==> config.mk <==
export PLATFORM = ihp-sg13g2
export DESIGN_NAME = nn_training_sequencer_flat
export DESIGN_NICKNAME = d
export VERILOG_FILES = /design/src/rtl/nn_training_sequencer_if.sv /design/src/rtl/nn_training_sequencer.sv /design/src/flat_wrapper.sv
export SDC_FILE = /design/constraint.sdc
export NUM_CORES = 1
export LEC_CHECK = 0
export ABC_AREA = 1
export ABC_CLOCK_PERIOD_IN_PS = 2200
export BUFFER_PORTS_ARGS = -buffer_cell sg13g2_buf_2
export CAP_MARGIN = 15
export CORE_MARGIN = 20
export CORE_UTILIZATION = 45
export DETAILED_ROUTE_END_ITERATION = 8
export PLACE_DENSITY = 0.7
export SLEW_MARGIN = 30
export SYNTH_ARGS = -nofsm -noshare
export SYNTH_HDL_FRONTEND = slang
export SYNTH_SLANG_ARGS = --single-unit
==> constraint.sdc <==
create_clock -name CLK -period 2.2 [get_ports CLK]
set_input_delay 0.44 -clock CLK [delete_from_list [all_inputs] [get_ports CLK]]
set_output_delay 0.44 -clock CLK [all_outputs]
set_load 0.01 [all_outputs]
==> src/rtl/nn_training_sequencer_if.sv <==
// nn_training_sequencer_if: control bundle between the solver iteration scheduler and its datapath.
// master: sequencer side (takes START/ERR_*, drives memory strobes, phase, counters).
// slave:  datapath/host side (drives START/ERR_*, observes strobes).
interface nn_training_sequencer_if #(parameter int CNT_W = 16);
  logic START;
  logic ERR_VALID;
  logic ERR_BETTER;
  logic ERR_CONVERGED;
  logic INITIAL_READ_FLAG;
  logic BEST_WR;
  logic STALL;
  logic TRAIN_EN;
  logic OLD_WEIGHT_RD;
  logic WRITE_TRAINING;
  logic UPDATE_WEIGHT;
  logic [1:0] TRAINING_MODE;
  logic FIRST_MANH_DONE;
  logic SECOND_MANH_DONE;
  logic FINISHED;
  logic STOP;
  logic [CNT_W-1:0] ITER_COUNT;
  logic TIMEOUT;
  modport master (
    input START, ERR_VALID, ERR_BETTER, ERR_CONVERGED,
    output INITIAL_READ_FLAG, BEST_WR, STALL, TRAIN_EN, OLD_WEIGHT_RD, WRITE_TRAINING,
    output UPDATE_WEIGHT, TRAINING_MODE, FIRST_MANH_DONE, SECOND_MANH_DONE, FINISHED, STOP,
    output ITER_COUNT, TIMEOUT
  );
  modport slave (
    output START, ERR_VALID, ERR_BETTER, ERR_CONVERGED,
    input INITIAL_READ_FLAG, BEST_WR, STALL, TRAIN_EN, OLD_WEIGHT_RD, WRITE_TRAINING,
    input UPDATE_WEIGHT, TRAINING_MODE, FIRST_MANH_DONE, SECOND_MANH_DONE, FINISHED, STOP,
    input ITER_COUNT, TIMEOUT
  );
endinterface

==> src/rtl/nn_training_sequencer.sv <==
// nn_training_sequencer: iteration scheduler for the NN nonlinear-equation solver (M1 -> M2 -> ADAM -> reload best -> stop).
// Ports: CLK, RESET (sync, active-high), bus (nn_training_sequencer_if.master):
//   in  START, ERR_VALID, ERR_BETTER, ERR_CONVERGED
//   out INITIAL_READ_FLAG, BEST_WR, STALL, TRAIN_EN, OLD_WEIGHT_RD, WRITE_TRAINING, UPDATE_WEIGHT,
//       TRAINING_MODE[1:0], FIRST_MANH_DONE, SECOND_MANH_DONE, FINISHED, STOP, ITER_COUNT[CNT_W-1:0], TIMEOUT
// Optional EVAL watchdog: define NN_SEQ_WATCHDOG_EN (TIMEOUT tied to 0 otherwise).
module nn_training_sequencer #(
  parameter int NUM_UNKNOWNS = 2,
  parameter int PIPE_LAT = 4,
  parameter int EXTRA_CYCLES = 3,
  parameter int ITER_M1 = 16,
  parameter int ITER_M2 = 16,
  parameter int ITER_ADAM = 64,
  parameter int CNT_W = 16,
  parameter int WD_CYCLES = 255
) (
  input logic CLK,
  input logic RESET,
  nn_training_sequencer_if.master bus
);
  localparam logic [3:0] IDLE = 4'd0, LOAD = 4'd1, FILL = 4'd2, TRAIN = 4'd3, EVAL = 4'd4,
                         SAVE = 4'd5, UPDATE = 4'd6, RELOAD = 4'd7, DONE = 4'd8;
  localparam logic [1:0] M1 = 2'b00, M2 = 2'b01, ADAM = 2'b10;
  localparam int FILL_N = PIPE_LAT + EXTRA_CYCLES;
  localparam int MAXV = NUM_UNKNOWNS > FILL_N ? (NUM_UNKNOWNS > WD_CYCLES ? NUM_UNKNOWNS : WD_CYCLES)
                                              : (FILL_N > WD_CYCLES ? FILL_N : WD_CYCLES);
  localparam int CW = $clog2(MAXV + 1) < 1 ? 1 : $clog2(MAXV + 1);
  localparam logic [CNT_W-1:0] L1 = CNT_W'(ITER_M1 < 1 ? 1 : ITER_M1);
  localparam logic [CNT_W-1:0] L2 = CNT_W'(ITER_M2 < 1 ? 1 : ITER_M2);
  localparam logic [CNT_W-1:0] L3 = CNT_W'(ITER_ADAM < 1 ? 1 : ITER_ADAM);
  logic [3:0] state, nxt, dec_nxt;
  logic [CW-1:0] cnt;
  logic [CNT_W-1:0] iter, iter_inc, lim;
  logic [1:0] mode;
  logic conv, dconv, dec, phase_end, last_root, last_fill, start_ok, wd_hit;
  // cnt restarts on every state change: burst index in LOAD/TRAIN/SAVE/RELOAD, fill count, EVAL dwell time
  assign last_root = cnt == CW'(NUM_UNKNOWNS - 1);
  assign last_fill = cnt == CW'(FILL_N - 1);
  assign start_ok = bus.START && (state == IDLE || state == DONE);
  assign lim = mode == M1 ? L1 : mode == M2 ? L2 : L3;
  assign iter_inc = &iter ? iter : iter + 1'b1;
  assign phase_end = iter_inc >= lim;
  // a SAVE defers the decision, so it uses the converged flag captured at ERR_VALID
  assign dconv = state == EVAL ? bus.ERR_CONVERGED : conv;
  assign dec = (state == EVAL && bus.ERR_VALID && !bus.ERR_BETTER) || (state == SAVE && last_root);
  assign dec_nxt = (dconv || (phase_end && mode == ADAM)) ? RELOAD : UPDATE;
`ifdef NN_SEQ_WATCHDOG_EN
  logic timeout;
  assign wd_hit = cnt == CW'(WD_CYCLES);
  always_ff @(posedge CLK)
    if (RESET || start_ok) timeout <= 1'b0;
    else if (state == EVAL && !bus.ERR_VALID && wd_hit) timeout <= 1'b1;
  assign bus.TIMEOUT = timeout;
`else
  assign wd_hit = 1'b0;
  assign bus.TIMEOUT = 1'b0;
`endif
  always_comb begin
    nxt = state;
    case (state)
      IDLE, DONE: nxt = bus.START ? LOAD : state;
      LOAD: nxt = last_root ? FILL : LOAD;
      FILL: nxt = last_fill ? TRAIN : FILL;
      TRAIN: nxt = last_root ? EVAL : TRAIN;
      EVAL: nxt = bus.ERR_VALID ? (bus.ERR_BETTER ? SAVE : dec_nxt) : wd_hit ? RELOAD : EVAL;
      SAVE: nxt = last_root ? dec_nxt : SAVE;
      UPDATE: nxt = FILL;
      RELOAD: nxt = last_root ? DONE : RELOAD;
      default: nxt = IDLE;
    endcase
  end
  always_ff @(posedge CLK)
    if (RESET) begin
      state <= IDLE;
      cnt <= '0;
      iter <= '0;
      mode <= M1;
      conv <= 1'b0;
    end else begin
      state <= nxt;
      cnt <= nxt != state ? '0 : cnt + 1'b1;
      if (state == EVAL && bus.ERR_VALID) conv <= bus.ERR_CONVERGED;
      if (dec && !dconv) begin
        iter <= phase_end ? '0 : iter_inc;
        if (phase_end && mode != ADAM) mode <= mode + 2'd1;
      end
      if (start_ok) begin
        iter <= '0;
        mode <= M1;
      end
    end
  assign bus.INITIAL_READ_FLAG = state == LOAD;
  assign bus.BEST_WR = state == LOAD || state == SAVE;
  assign bus.STALL = state == FILL;
  assign bus.TRAIN_EN = state == TRAIN;
  assign bus.OLD_WEIGHT_RD = state == TRAIN;
  assign bus.WRITE_TRAINING = state == TRAIN;
  assign bus.UPDATE_WEIGHT = state == UPDATE;
  // iter is 0 inside UPDATE only right after a phase advance, so these decode to the first-UPDATE pulse
  assign bus.FIRST_MANH_DONE = state == UPDATE && mode == M2 && iter == '0;
  assign bus.SECOND_MANH_DONE = state == UPDATE && mode == ADAM && iter == '0;
  assign bus.FINISHED = state == RELOAD;
  assign bus.STOP = state == DONE;
  assign bus.TRAINING_MODE = mode;
  assign bus.ITER_COUNT = iter;
endmodule

==> src/flat_wrapper.sv <==
// flat-port wrapper written by rule: the top's interface ports become plain ports
module nn_training_sequencer_flat 
#(
  parameter int NUM_UNKNOWNS = 2,
  parameter int PIPE_LAT = 4,
  parameter int EXTRA_CYCLES = 3,
  parameter int ITER_M1 = 16,
  parameter int ITER_M2 = 16,
  parameter int ITER_ADAM = 64,
  parameter int CNT_W = 16,
  parameter int WD_CYCLES = 255
)
  (CLK, RESET, bus_START, bus_ERR_VALID, bus_ERR_BETTER, bus_ERR_CONVERGED, bus_INITIAL_READ_FLAG, bus_BEST_WR, bus_STALL, bus_TRAIN_EN, bus_OLD_WEIGHT_RD, bus_WRITE_TRAINING, bus_UPDATE_WEIGHT, bus_TRAINING_MODE, bus_FIRST_MANH_DONE, bus_SECOND_MANH_DONE, bus_FINISHED, bus_STOP, bus_ITER_COUNT, bus_TIMEOUT);
  nn_training_sequencer_if #(.CNT_W(CNT_W)) bus_i ();
  input logic CLK;
  input logic RESET;
  input wire logic [$bits(bus_i.START)-1:0] bus_START;
  input wire logic [$bits(bus_i.ERR_VALID)-1:0] bus_ERR_VALID;
  input wire logic [$bits(bus_i.ERR_BETTER)-1:0] bus_ERR_BETTER;
  input wire logic [$bits(bus_i.ERR_CONVERGED)-1:0] bus_ERR_CONVERGED;
  output wire logic [$bits(bus_i.INITIAL_READ_FLAG)-1:0] bus_INITIAL_READ_FLAG;
  output wire logic [$bits(bus_i.BEST_WR)-1:0] bus_BEST_WR;
  output wire logic [$bits(bus_i.STALL)-1:0] bus_STALL;
  output wire logic [$bits(bus_i.TRAIN_EN)-1:0] bus_TRAIN_EN;
  output wire logic [$bits(bus_i.OLD_WEIGHT_RD)-1:0] bus_OLD_WEIGHT_RD;
  output wire logic [$bits(bus_i.WRITE_TRAINING)-1:0] bus_WRITE_TRAINING;
  output wire logic [$bits(bus_i.UPDATE_WEIGHT)-1:0] bus_UPDATE_WEIGHT;
  output wire logic [$bits(bus_i.TRAINING_MODE)-1:0] bus_TRAINING_MODE;
  output wire logic [$bits(bus_i.FIRST_MANH_DONE)-1:0] bus_FIRST_MANH_DONE;
  output wire logic [$bits(bus_i.SECOND_MANH_DONE)-1:0] bus_SECOND_MANH_DONE;
  output wire logic [$bits(bus_i.FINISHED)-1:0] bus_FINISHED;
  output wire logic [$bits(bus_i.STOP)-1:0] bus_STOP;
  output wire logic [$bits(bus_i.ITER_COUNT)-1:0] bus_ITER_COUNT;
  output wire logic [$bits(bus_i.TIMEOUT)-1:0] bus_TIMEOUT;
  assign bus_i.START = bus_START;
  assign bus_i.ERR_VALID = bus_ERR_VALID;
  assign bus_i.ERR_BETTER = bus_ERR_BETTER;
  assign bus_i.ERR_CONVERGED = bus_ERR_CONVERGED;
  assign bus_INITIAL_READ_FLAG = bus_i.INITIAL_READ_FLAG;
  assign bus_BEST_WR = bus_i.BEST_WR;
  assign bus_STALL = bus_i.STALL;
  assign bus_TRAIN_EN = bus_i.TRAIN_EN;
  assign bus_OLD_WEIGHT_RD = bus_i.OLD_WEIGHT_RD;
  assign bus_WRITE_TRAINING = bus_i.WRITE_TRAINING;
  assign bus_UPDATE_WEIGHT = bus_i.UPDATE_WEIGHT;
  assign bus_TRAINING_MODE = bus_i.TRAINING_MODE;
  assign bus_FIRST_MANH_DONE = bus_i.FIRST_MANH_DONE;
  assign bus_SECOND_MANH_DONE = bus_i.SECOND_MANH_DONE;
  assign bus_FINISHED = bus_i.FINISHED;
  assign bus_STOP = bus_i.STOP;
  assign bus_ITER_COUNT = bus_i.ITER_COUNT;
  assign bus_TIMEOUT = bus_i.TIMEOUT;
  nn_training_sequencer #(.NUM_UNKNOWNS(NUM_UNKNOWNS), .PIPE_LAT(PIPE_LAT), .EXTRA_CYCLES(EXTRA_CYCLES), .ITER_M1(ITER_M1), .ITER_M2(ITER_M2), .ITER_ADAM(ITER_ADAM), .CNT_W(CNT_W), .WD_CYCLES(WD_CYCLES)) u_core (.CLK(CLK), .RESET(RESET), .bus(bus_i));
endmodule
=== Word level (Yosys, flattened, before mapping) ===
Cells that the tools add are included.
Widths: inputs -> output; s select.

* Bits in registers: 31
* Input bits: 6
* Output and inout bits: 30
* Logic and storage cells: 63

* Add/subtract/negate cells: 3
* Magnitude comparators: 1
* Equality and inequality tests: 14
* Multiplexer cells: 15
* Reduce and logical (&&, ||, !) cells: 25

{| class="wikitable"
|+ Operator list
! cell !! number
|-
| $mux 16 || 3
|-
| $pmux 4 s8 || 1
|-
| $mux 4 || 5
|-
| $add 16x1->16 const B || 1
|-
| $eq 4x3->1 const B || 4
|-
| $ge 16x16->1 || 1
|-
| $logic_not 16->1 || 1
|-
| $reduce_and 16->1 || 1
|-
| $logic_and 1x1->1 || 11
|-
| $add 8x1->8 const B || 1
|-
| $eq 4x2->1 const B || 2
|-
| $eq 8x1->1 const B || 1
|-
| $eq 8x3->1 const B || 1
|-
| $mux 7 || 1
|-
| $reduce_or 2->1 || 3
|-
| $eq 4x1->1 const B || 1
|-
| $eq 4x4->1 const B || 1
|-
| $logic_not 4->1 || 1
|-
| $logic_or 1x1->1 || 4
|-
| $ne 4x4->1 || 1
|-
| $mux 1 || 3
|-
| $mux 3 || 1
|-
| $add 2x1->2 const B || 1
|-
| $eq 2x1->1 const B || 1
|-
| 6 further kinds || 7
|}

=== Longest topological paths before layout ===
Gate-level depths: netlist of the first run.

* Depth in word-level cells: 12
* Gate-level depth with buffers: 11
* Mapped depth without buffers: 11

=== Worst setup path after synthesis of the first run ===
No wires, ideal clock.

* Kind: register to output
* Start: register u_core.state[1]
* End: output bus_FIRST_MANH_DONE
* Arrival: 0.832 ns
* Data required time: 1.760 ns
* Path slack: 0.928 ns
* Stages on the path, launching flop included: 5
* Buffers on the path: 0
* Path through: dfrbpq_1 > nand3_1 > nor2_1 > and4_1 > nor2b_1

* Longest elaborated chain between the ends: 3

{| class="wikitable"
|+ Ends and longest elaborated chain
! what !! line !! RTL
|-
| start: declaration || nn_training_sequencer.sv:31 || <nowiki>logic [3:0] state, nxt, dec_nxt;</nowiki>
|-
| start signal: assignment || nn_training_sequencer.sv:80 || <nowiki>state <= nxt;</nowiki>
|-
| $eq 4x3->1 || -- ||
|-
| named net bus_UPDATE_WEIGHT || flat_wrapper.sv:27 || <nowiki>output wire logic [$bits(bus_i.UPDATE_WEIGHT)-1:0] bus_UPDATE_WEIGHT;</nowiki>
|-
| $logic_and 1x1->1 (2 in series) || nn_training_sequencer.sv:100 || <nowiki>assign bus.FIRST_MANH_DONE = state == UPDATE && mode == M2 && iter == '0;</nowiki>
|-
| end: declaration || flat_wrapper.sv:29 || <nowiki>output wire logic [$bits(bus_i.FIRST_MANH_DONE)-1:0] bus_FIRST_MANH_DONE;</nowiki>
|}

The timed path passes the listed nets, and every way through them passes these cells.

=== Final worst setup path of the first run ===
* Start: register u_core.state[1]
* End: output bus_FIRST_MANH_DONE

* Longest elaborated chain between the ends: 3

{| class="wikitable"
|+ Ends and longest elaborated chain
! what !! line
|-
| $eq 4x3->1 || nn_training_sequencer.sv:100
|-
| $logic_and 1x1->1 (2 in series) || nn_training_sequencer.sv:100
|}

No other way between the ends.

==> summary.txt, run 1 <==
GRT
  – Vias in the first global route: roughly 1300
  – GRT Residual Overflow: 0
  – First-pass GRT wire length: 7.75 mm
  – Total Routing Usage GR: 5.12%
  – Largest net degree at the start of global routing: 9
  – Initial antenna violation count: 0

Logic synthesis
  – Sequential area share after synthesis: approximately two fifths
  – Top post-synthesis cells by area: dfrbpq_1 40%, nand2_1 11%, nor2_1 6.5%
  – Synth Warn #: 1
  – Cell taking the most area after synthesis: dfrbpq_1
  – Most common cell in the netlist: nand2_1
  – Post-synthesis cell count: about 200
  – Post-synthesis cell type count: 27
  – Avg Inst Size Synth: ~13 sq um
  – Top-area cell type share of the netlist area: approximately two fifths
  – Seq cells post-synth: 21
  – Top post-synthesis cells by count: 38 x nand2_1, 23 x nor2_1, 22 x inv_1
  – Mapped Area: 0.00258 sq mm
  – Main synth FF type: dfrbpq_1

Setup path
  – Crit Path Class: reg -> out
  – RR Startpoint: u_core.state[1]
  – Critical path's largest stage delay: around 0.26 ns
  – Crit-path cells: nand3_1, nor2_1, and4_1, nor2b_1, buf_2
  – CP endpoint kind: output pin
  – Crit start category: flip-flop
  – Critical path fanouts, max: 6
  – WP data required: around 1.8 ns
  – Slowest CP cell: dfrbpq_1
  – Critical Path AT: around 1.2 ns
  – Critical path launch point: u_core.state[1]

Pwr
  – Max VDD drop: ~2.9 mV
  – Pwr dens: roughly 320 mW/mm^2
  – Pleak: between 150 and 200 nW

Die
  – Cell Rows: 19
  – Die H: between 100 and 150 um
  – Chip Width: about 120 um
  – Tap Count: 0
  – Initial Util: between 40% and 50%
  – Core box area: about 0.0054 sq mm
  – IO Count: 36
  – Die outline area: about 0.013 sq mm

Placement
  – GP Congestion: slightly above 0.5
  – DP Area: 0.00293 sq mm
  – HPWL after detailed placement: 3.85 mm
  – Port Buf Inserts: 24

Detailed routing
  – Metal3 WL: around 2.3 mm
  – Final ANT Viol Nets: 0
  – Wire length on Metal2: between 2 and 2.5 mm
  – Starting DRT DRC Count: between 70 and 80
  – DR pass1 iterations: 5
  – WL Metal4: about 81 um
  – Final WL: 4.62 mm
  – Routed vias/inst: 4.99
  – Wire per inst: around 18 um
  – Via count: 1263
  – DRC errors left: 0

Clock network
  – Setup bufs post-CTS: 0
  – Clock slew at reported path FFs: 0.05 ns
  – Worst-Skew Late Latency: ~0.19 ns
  – Total CTS buffers: 5
  – Hold-fix buffers, CTS: 0
  – CTS tree: built
  – Num Clock Sinks: 21
  – Post_cts resized: 0
  – Clk buf depth: 2
  – Htree depth: 2
  – Root buffer cell: buf_4

Timing
  – Final-report setup violation count: 0
  – Minimum clock period: around 1.6 ns
  – Clk_skew: around 0.0054 ns
  – RSZ-0062 raised after global routing: no
  – Period utilization: between 70% and 80%
  – Relative slew slack: around 88%
  – Pins over their fanout limit: 0
  – Slew at the pin closest to its max-slew limit: a little under 0.3 ns
  – F_max: approximately 600 MHz
  – Hold Fails Final Rpt: 0
  – Final Slew Violations: 0
  – Setup TNS: 0 ns

Cells and area
  – P&R area growth vs syn: 17.0%
  – Share of cells above drive strength 1: approximately 20%
  – Design area: between 0.003 and 0.004 sq mm
  – Final net count: ~260
  – Antenna diode count: 0

Run status
  – Status: finished, final reports clean

Job
  – Max cap viols: 0

Hold path
  – Hold Crit Class: reg -> reg
  – HP Start: u_core.conv
## flip-flops by register name, summed over array words and instances, names as in the netlist
name                      cells
u_core.bus.ITER_COUNT         6
u_core.cnt                    8
u_core.bus.TRAINING_MODE      2
u_core.state                  4
u_core.conv                   1
## layer usage
metal   part of all wire, %  global-route usage [%]
Metal5                    0                       0
Metal4                  1.8                       0
Metal3                   51                    8.78
Metal2                   48                    12.1
## power by group
part	switching [mW]	internal [mW]
Clock	0.0895	0.0879
Combinational	0.148	0.0655
Sequential	0.0192	0.549
## worst max-delay path, delay by kind of cell, from the launching register on
family | cells | cell delay [ns]
buf+inv | 1 | 0.09
flops | 1 | 0.26
simple gates | 4 | 0.64
## kinds of logic (layout without fill, tap and decap cells)
group                  count (synthesis)  after routing  share of synthesized area [%]
XOR/XNOR                               9              9                           5.07
buffers and inverters                 39             59                           9.71
other                                  2             32                          0.563
AND/OR/NAND/NOR                      113            113                           38.1
AO/OA/AOI/OAI                         19             19                           6.69
flip-flops                            21             21                           39.9
## cell type report
class                   instances  area [sq um]
repair buffers                 25           225
tie cells                      32           232
fillers                       329          2400
clock buffers                   5          72.6
clock inverters                 3          16.3
multi-input cells             141          1280
flip-flops and latches         21          1030
inverters                      26           156
## through the flow
step                      power, mW  hold slack, ns  util (%)  std cells  setup slack (ns)
after floorplan               0.725           0.269         -        233             0.928
after global placement        0.781           0.286      54.1        245             0.870
final                         0.959           0.301      55.7        253             0.568
after CTS                     0.962           0.306      55.7        253             0.588
after global routing           1.01           0.328      55.7        253             0.508
after detailed placement      0.782           0.292      54.1        245             0.820
## cells in the final DEF (no fill, tap or decap), drive strengths merged
master   n
nand2   45
buf     30
inv     29
nor2    27
dfrbpq  21
tiehi   21
nand3   13
nor3    13
a21oi   12
tielo   11
xnor2    8
o21ai    7
nand2b   5
nor2b    4
and2     2
nor4     1
and4     1
nand4    1
and3     1
xor2     1
## path summary, 6_finish.rpt
| check | endpoint | slack (ns) | cells after the start |
|---|---|---|---|
| worst max-delay path | bus_FIRST_MANH_DONE | 0.57 | 5 |
| worst min-delay path | u_core.conv | 0.30 | 2 |
| worst max register to register | u_core.cnt[7] | 0.81 | 8 |
| worst min register to register | u_core.conv | 0.30 | 2 |
Power figures use the tool's default switching activity.
==> run 2, diff against run 1 <==
- ABC_CLOCK_PERIOD_IN_PS: 2200 -> 1630
- clock period: 2.2 -> 1.63 ns (I/O delays scaled with it)
==> summary.txt, run 2 (synthesized netlist as in run 1, its figures left out) <==
Run status
  – Status: finished, final reports clean

Job
  – Max cap viols: 0

Die
  – IO Count: 36
  – Tap Count: 0
  – Cell Rows: 19
  – Die H: ~120 um
  – Initial Util: 47.6%
  – Chip Width: roughly 120 um
  – Core box area: between 0.005 and 0.006 sq mm
  – Die outline area: between 0.01 and 0.015 sq mm

Pwr
  – Pwr dens: 428 mW/mm^2
  – Pleak: about 150 nW
  – Max VDD drop: roughly 6 mV

Clock network
  – Hold-fix buffers, CTS: 0
  – Post_cts resized: 0
  – Clock slew at reported path FFs: about 0.05 ns
  – Htree depth: 2
  – CTS tree: built
  – Root buffer cell: buf_4
  – Worst-Skew Late Latency: between 0.15 and 0.2 ns
  – Setup bufs post-CTS: 0
  – Clk buf depth: 2
  – Num Clock Sinks: 21
  – Total CTS buffers: 5

Cells and area
  – Most flops, register: u_core.cnt
  – Max reg flops: 8
  – Antenna diode count: 0
  – Area of the multi-input gates: ~0.0013 sq mm
  – Final net count: approximately 260
  – P&R area growth vs syn: 17.1%
  – Share of cells above drive strength 1: roughly a fifth
  – Most common cell after layout, fill and taps aside: nand2_1
  – Fill count: approximately 350
  – Register area: between 0.001 and 0.0015 sq mm
  – Most frequent cells in the layout: 38 x nand2_1, 25 x inv_1, 24 x buf_2

Setup path
  – Crit path buf inv count: 1
  – Critical path fanouts, max: 6
  – Critical path's largest stage delay: about 0.26 ns
  – WP data required: approximately 1.3 ns
  – Slowest CP cell: dfrbpq_1
  – Crit start category: flip-flop
  – Cell family with most CP delay: simple AND/OR/NAND/NOR gates
  – Crit-path cells: nand3_1, nor2_2, and4_1, nor2b_1, buf_2
  – Critical Path AT: 1.15 ns
  – Crit Path Class: reg -> out
  – CP endpoint kind: output pin

Detailed routing
  – Routed vias/inst: around 5.1
  – Wire length on Metal2: between 2 and 2.5 mm
  – Wire per inst: 18.7 um
  – Final ANT Viol Nets: 0
  – DR pass1 iterations: 4
  – Metal3 WL: 2.30 mm
  – DRC errors left: 0
  – Starting DRT DRC Count: 120
  – Via count: roughly 1300
  – WL Metal4: 114 um
  – Final WL: 4.73 mm

Timing
  – Pins over their fanout limit: 0
  – Relative slew slack: between 80% and 90%
  – Period utilization: between 90 and 100%
  – Slew at the pin closest to its max-slew limit: roughly 0.27 ns
  – F_max: 677 MHz
  – RSZ-0062 raised after global routing: no
  – Setup TNS: 0 ns
  – Worst Hold Margin: 0.284 ns
  – Final Slew Violations: 0
  – Clk_skew: 0.00447 ns
  – Minimum clock period: around 1.5 ns
  – Hold Fails Final Rpt: 0
  – Final-report setup violation count: 0

Placement
  – GP Congestion: slightly above 0.5
  – Port Buf Inserts: 24
  – HPWL after detailed placement: slightly below 4 mm

GRT
  – Initial antenna violation count: 0
  – GRT Residual Overflow: 0
  – First-pass GRT wire length: 7.79 mm
  – Largest net degree at the start of global routing: 9
  – Total Routing Usage GR: between 5 and 6%
  – Vias in the first global route: between 1000 and 1500

Hold path
  – Hold Crit Class: in -> reg
-- run 2: cell types whose count changed in the layout (fill, tap and decap cells not counted) --
cell | previous run | this run
nor2_1 | 23 | 22
nor2_2 | 4 | 5
-- run 2: worst paths after layout --
check                           cells past startpoint             endpoint  slack, ns       startpoint
worst max-delay path                                5  bus_FIRST_MANH_DONE       0.15  u_core.state[1]
worst min-delay path                                2      u_core.state[1]       0.28            RESET
worst max register to register                      8        u_core.cnt[6]       0.28  u_core.state[1]
worst min register to register                      2          u_core.conv       0.30      u_core.conv
-- run 2: final cells by class --
class,instances,area share (%)
tie cells,32,7.69
multi-input cells,141,42.7
clock buffers,5,2.40
clock inverters,3,0.541
repair buffers,25,7.45
flip-flops and latches,21,34.1
inverters,26,5.17
-- run 2: worst register-to-register path, stage delays in order (launching register included) --
cell	delay, ns
dfrbpq_1	0.26
inv_1	0.12
nor3_1	0.26
nand3_1	0.15
nand3_1	0.08
nor2_1	0.05
nor2b_2	0.05
nand2_2	0.12
nor3_1	0.12
-- run 2: per-layer routing --
layer	part of all wire, %	vias to the layer above	global-route usage, %
Metal1	-	715	-
Metal2	49	553	11.8
Metal3	49	30	9.20
Metal4	2.4	0	0
Metal5	0	-	0
-- run 2: metrics by stage --
step	cell area [sq um]	util, %	total power [mW]	std cells	worst slack (ns)
after floorplan	2800	-	0.979	233	0.461
after detailed placement	2930	54.1	1.06	245	0.303
after global routing	3020	55.8	1.36	253	0.0258
after global placement	2930	54.1	1.06	245	0.313
final	3020	55.8	1.29	253	0.154
after CTS	3020	55.7	1.30	253	0.0938
-- run 2: power breakdown --
group	switching (mW)	internal [mW]	total, mW
combinational	0.196	0.0882	0.284
sequential	0.0268	0.741	0.768
clock	0.122	0.119	0.241
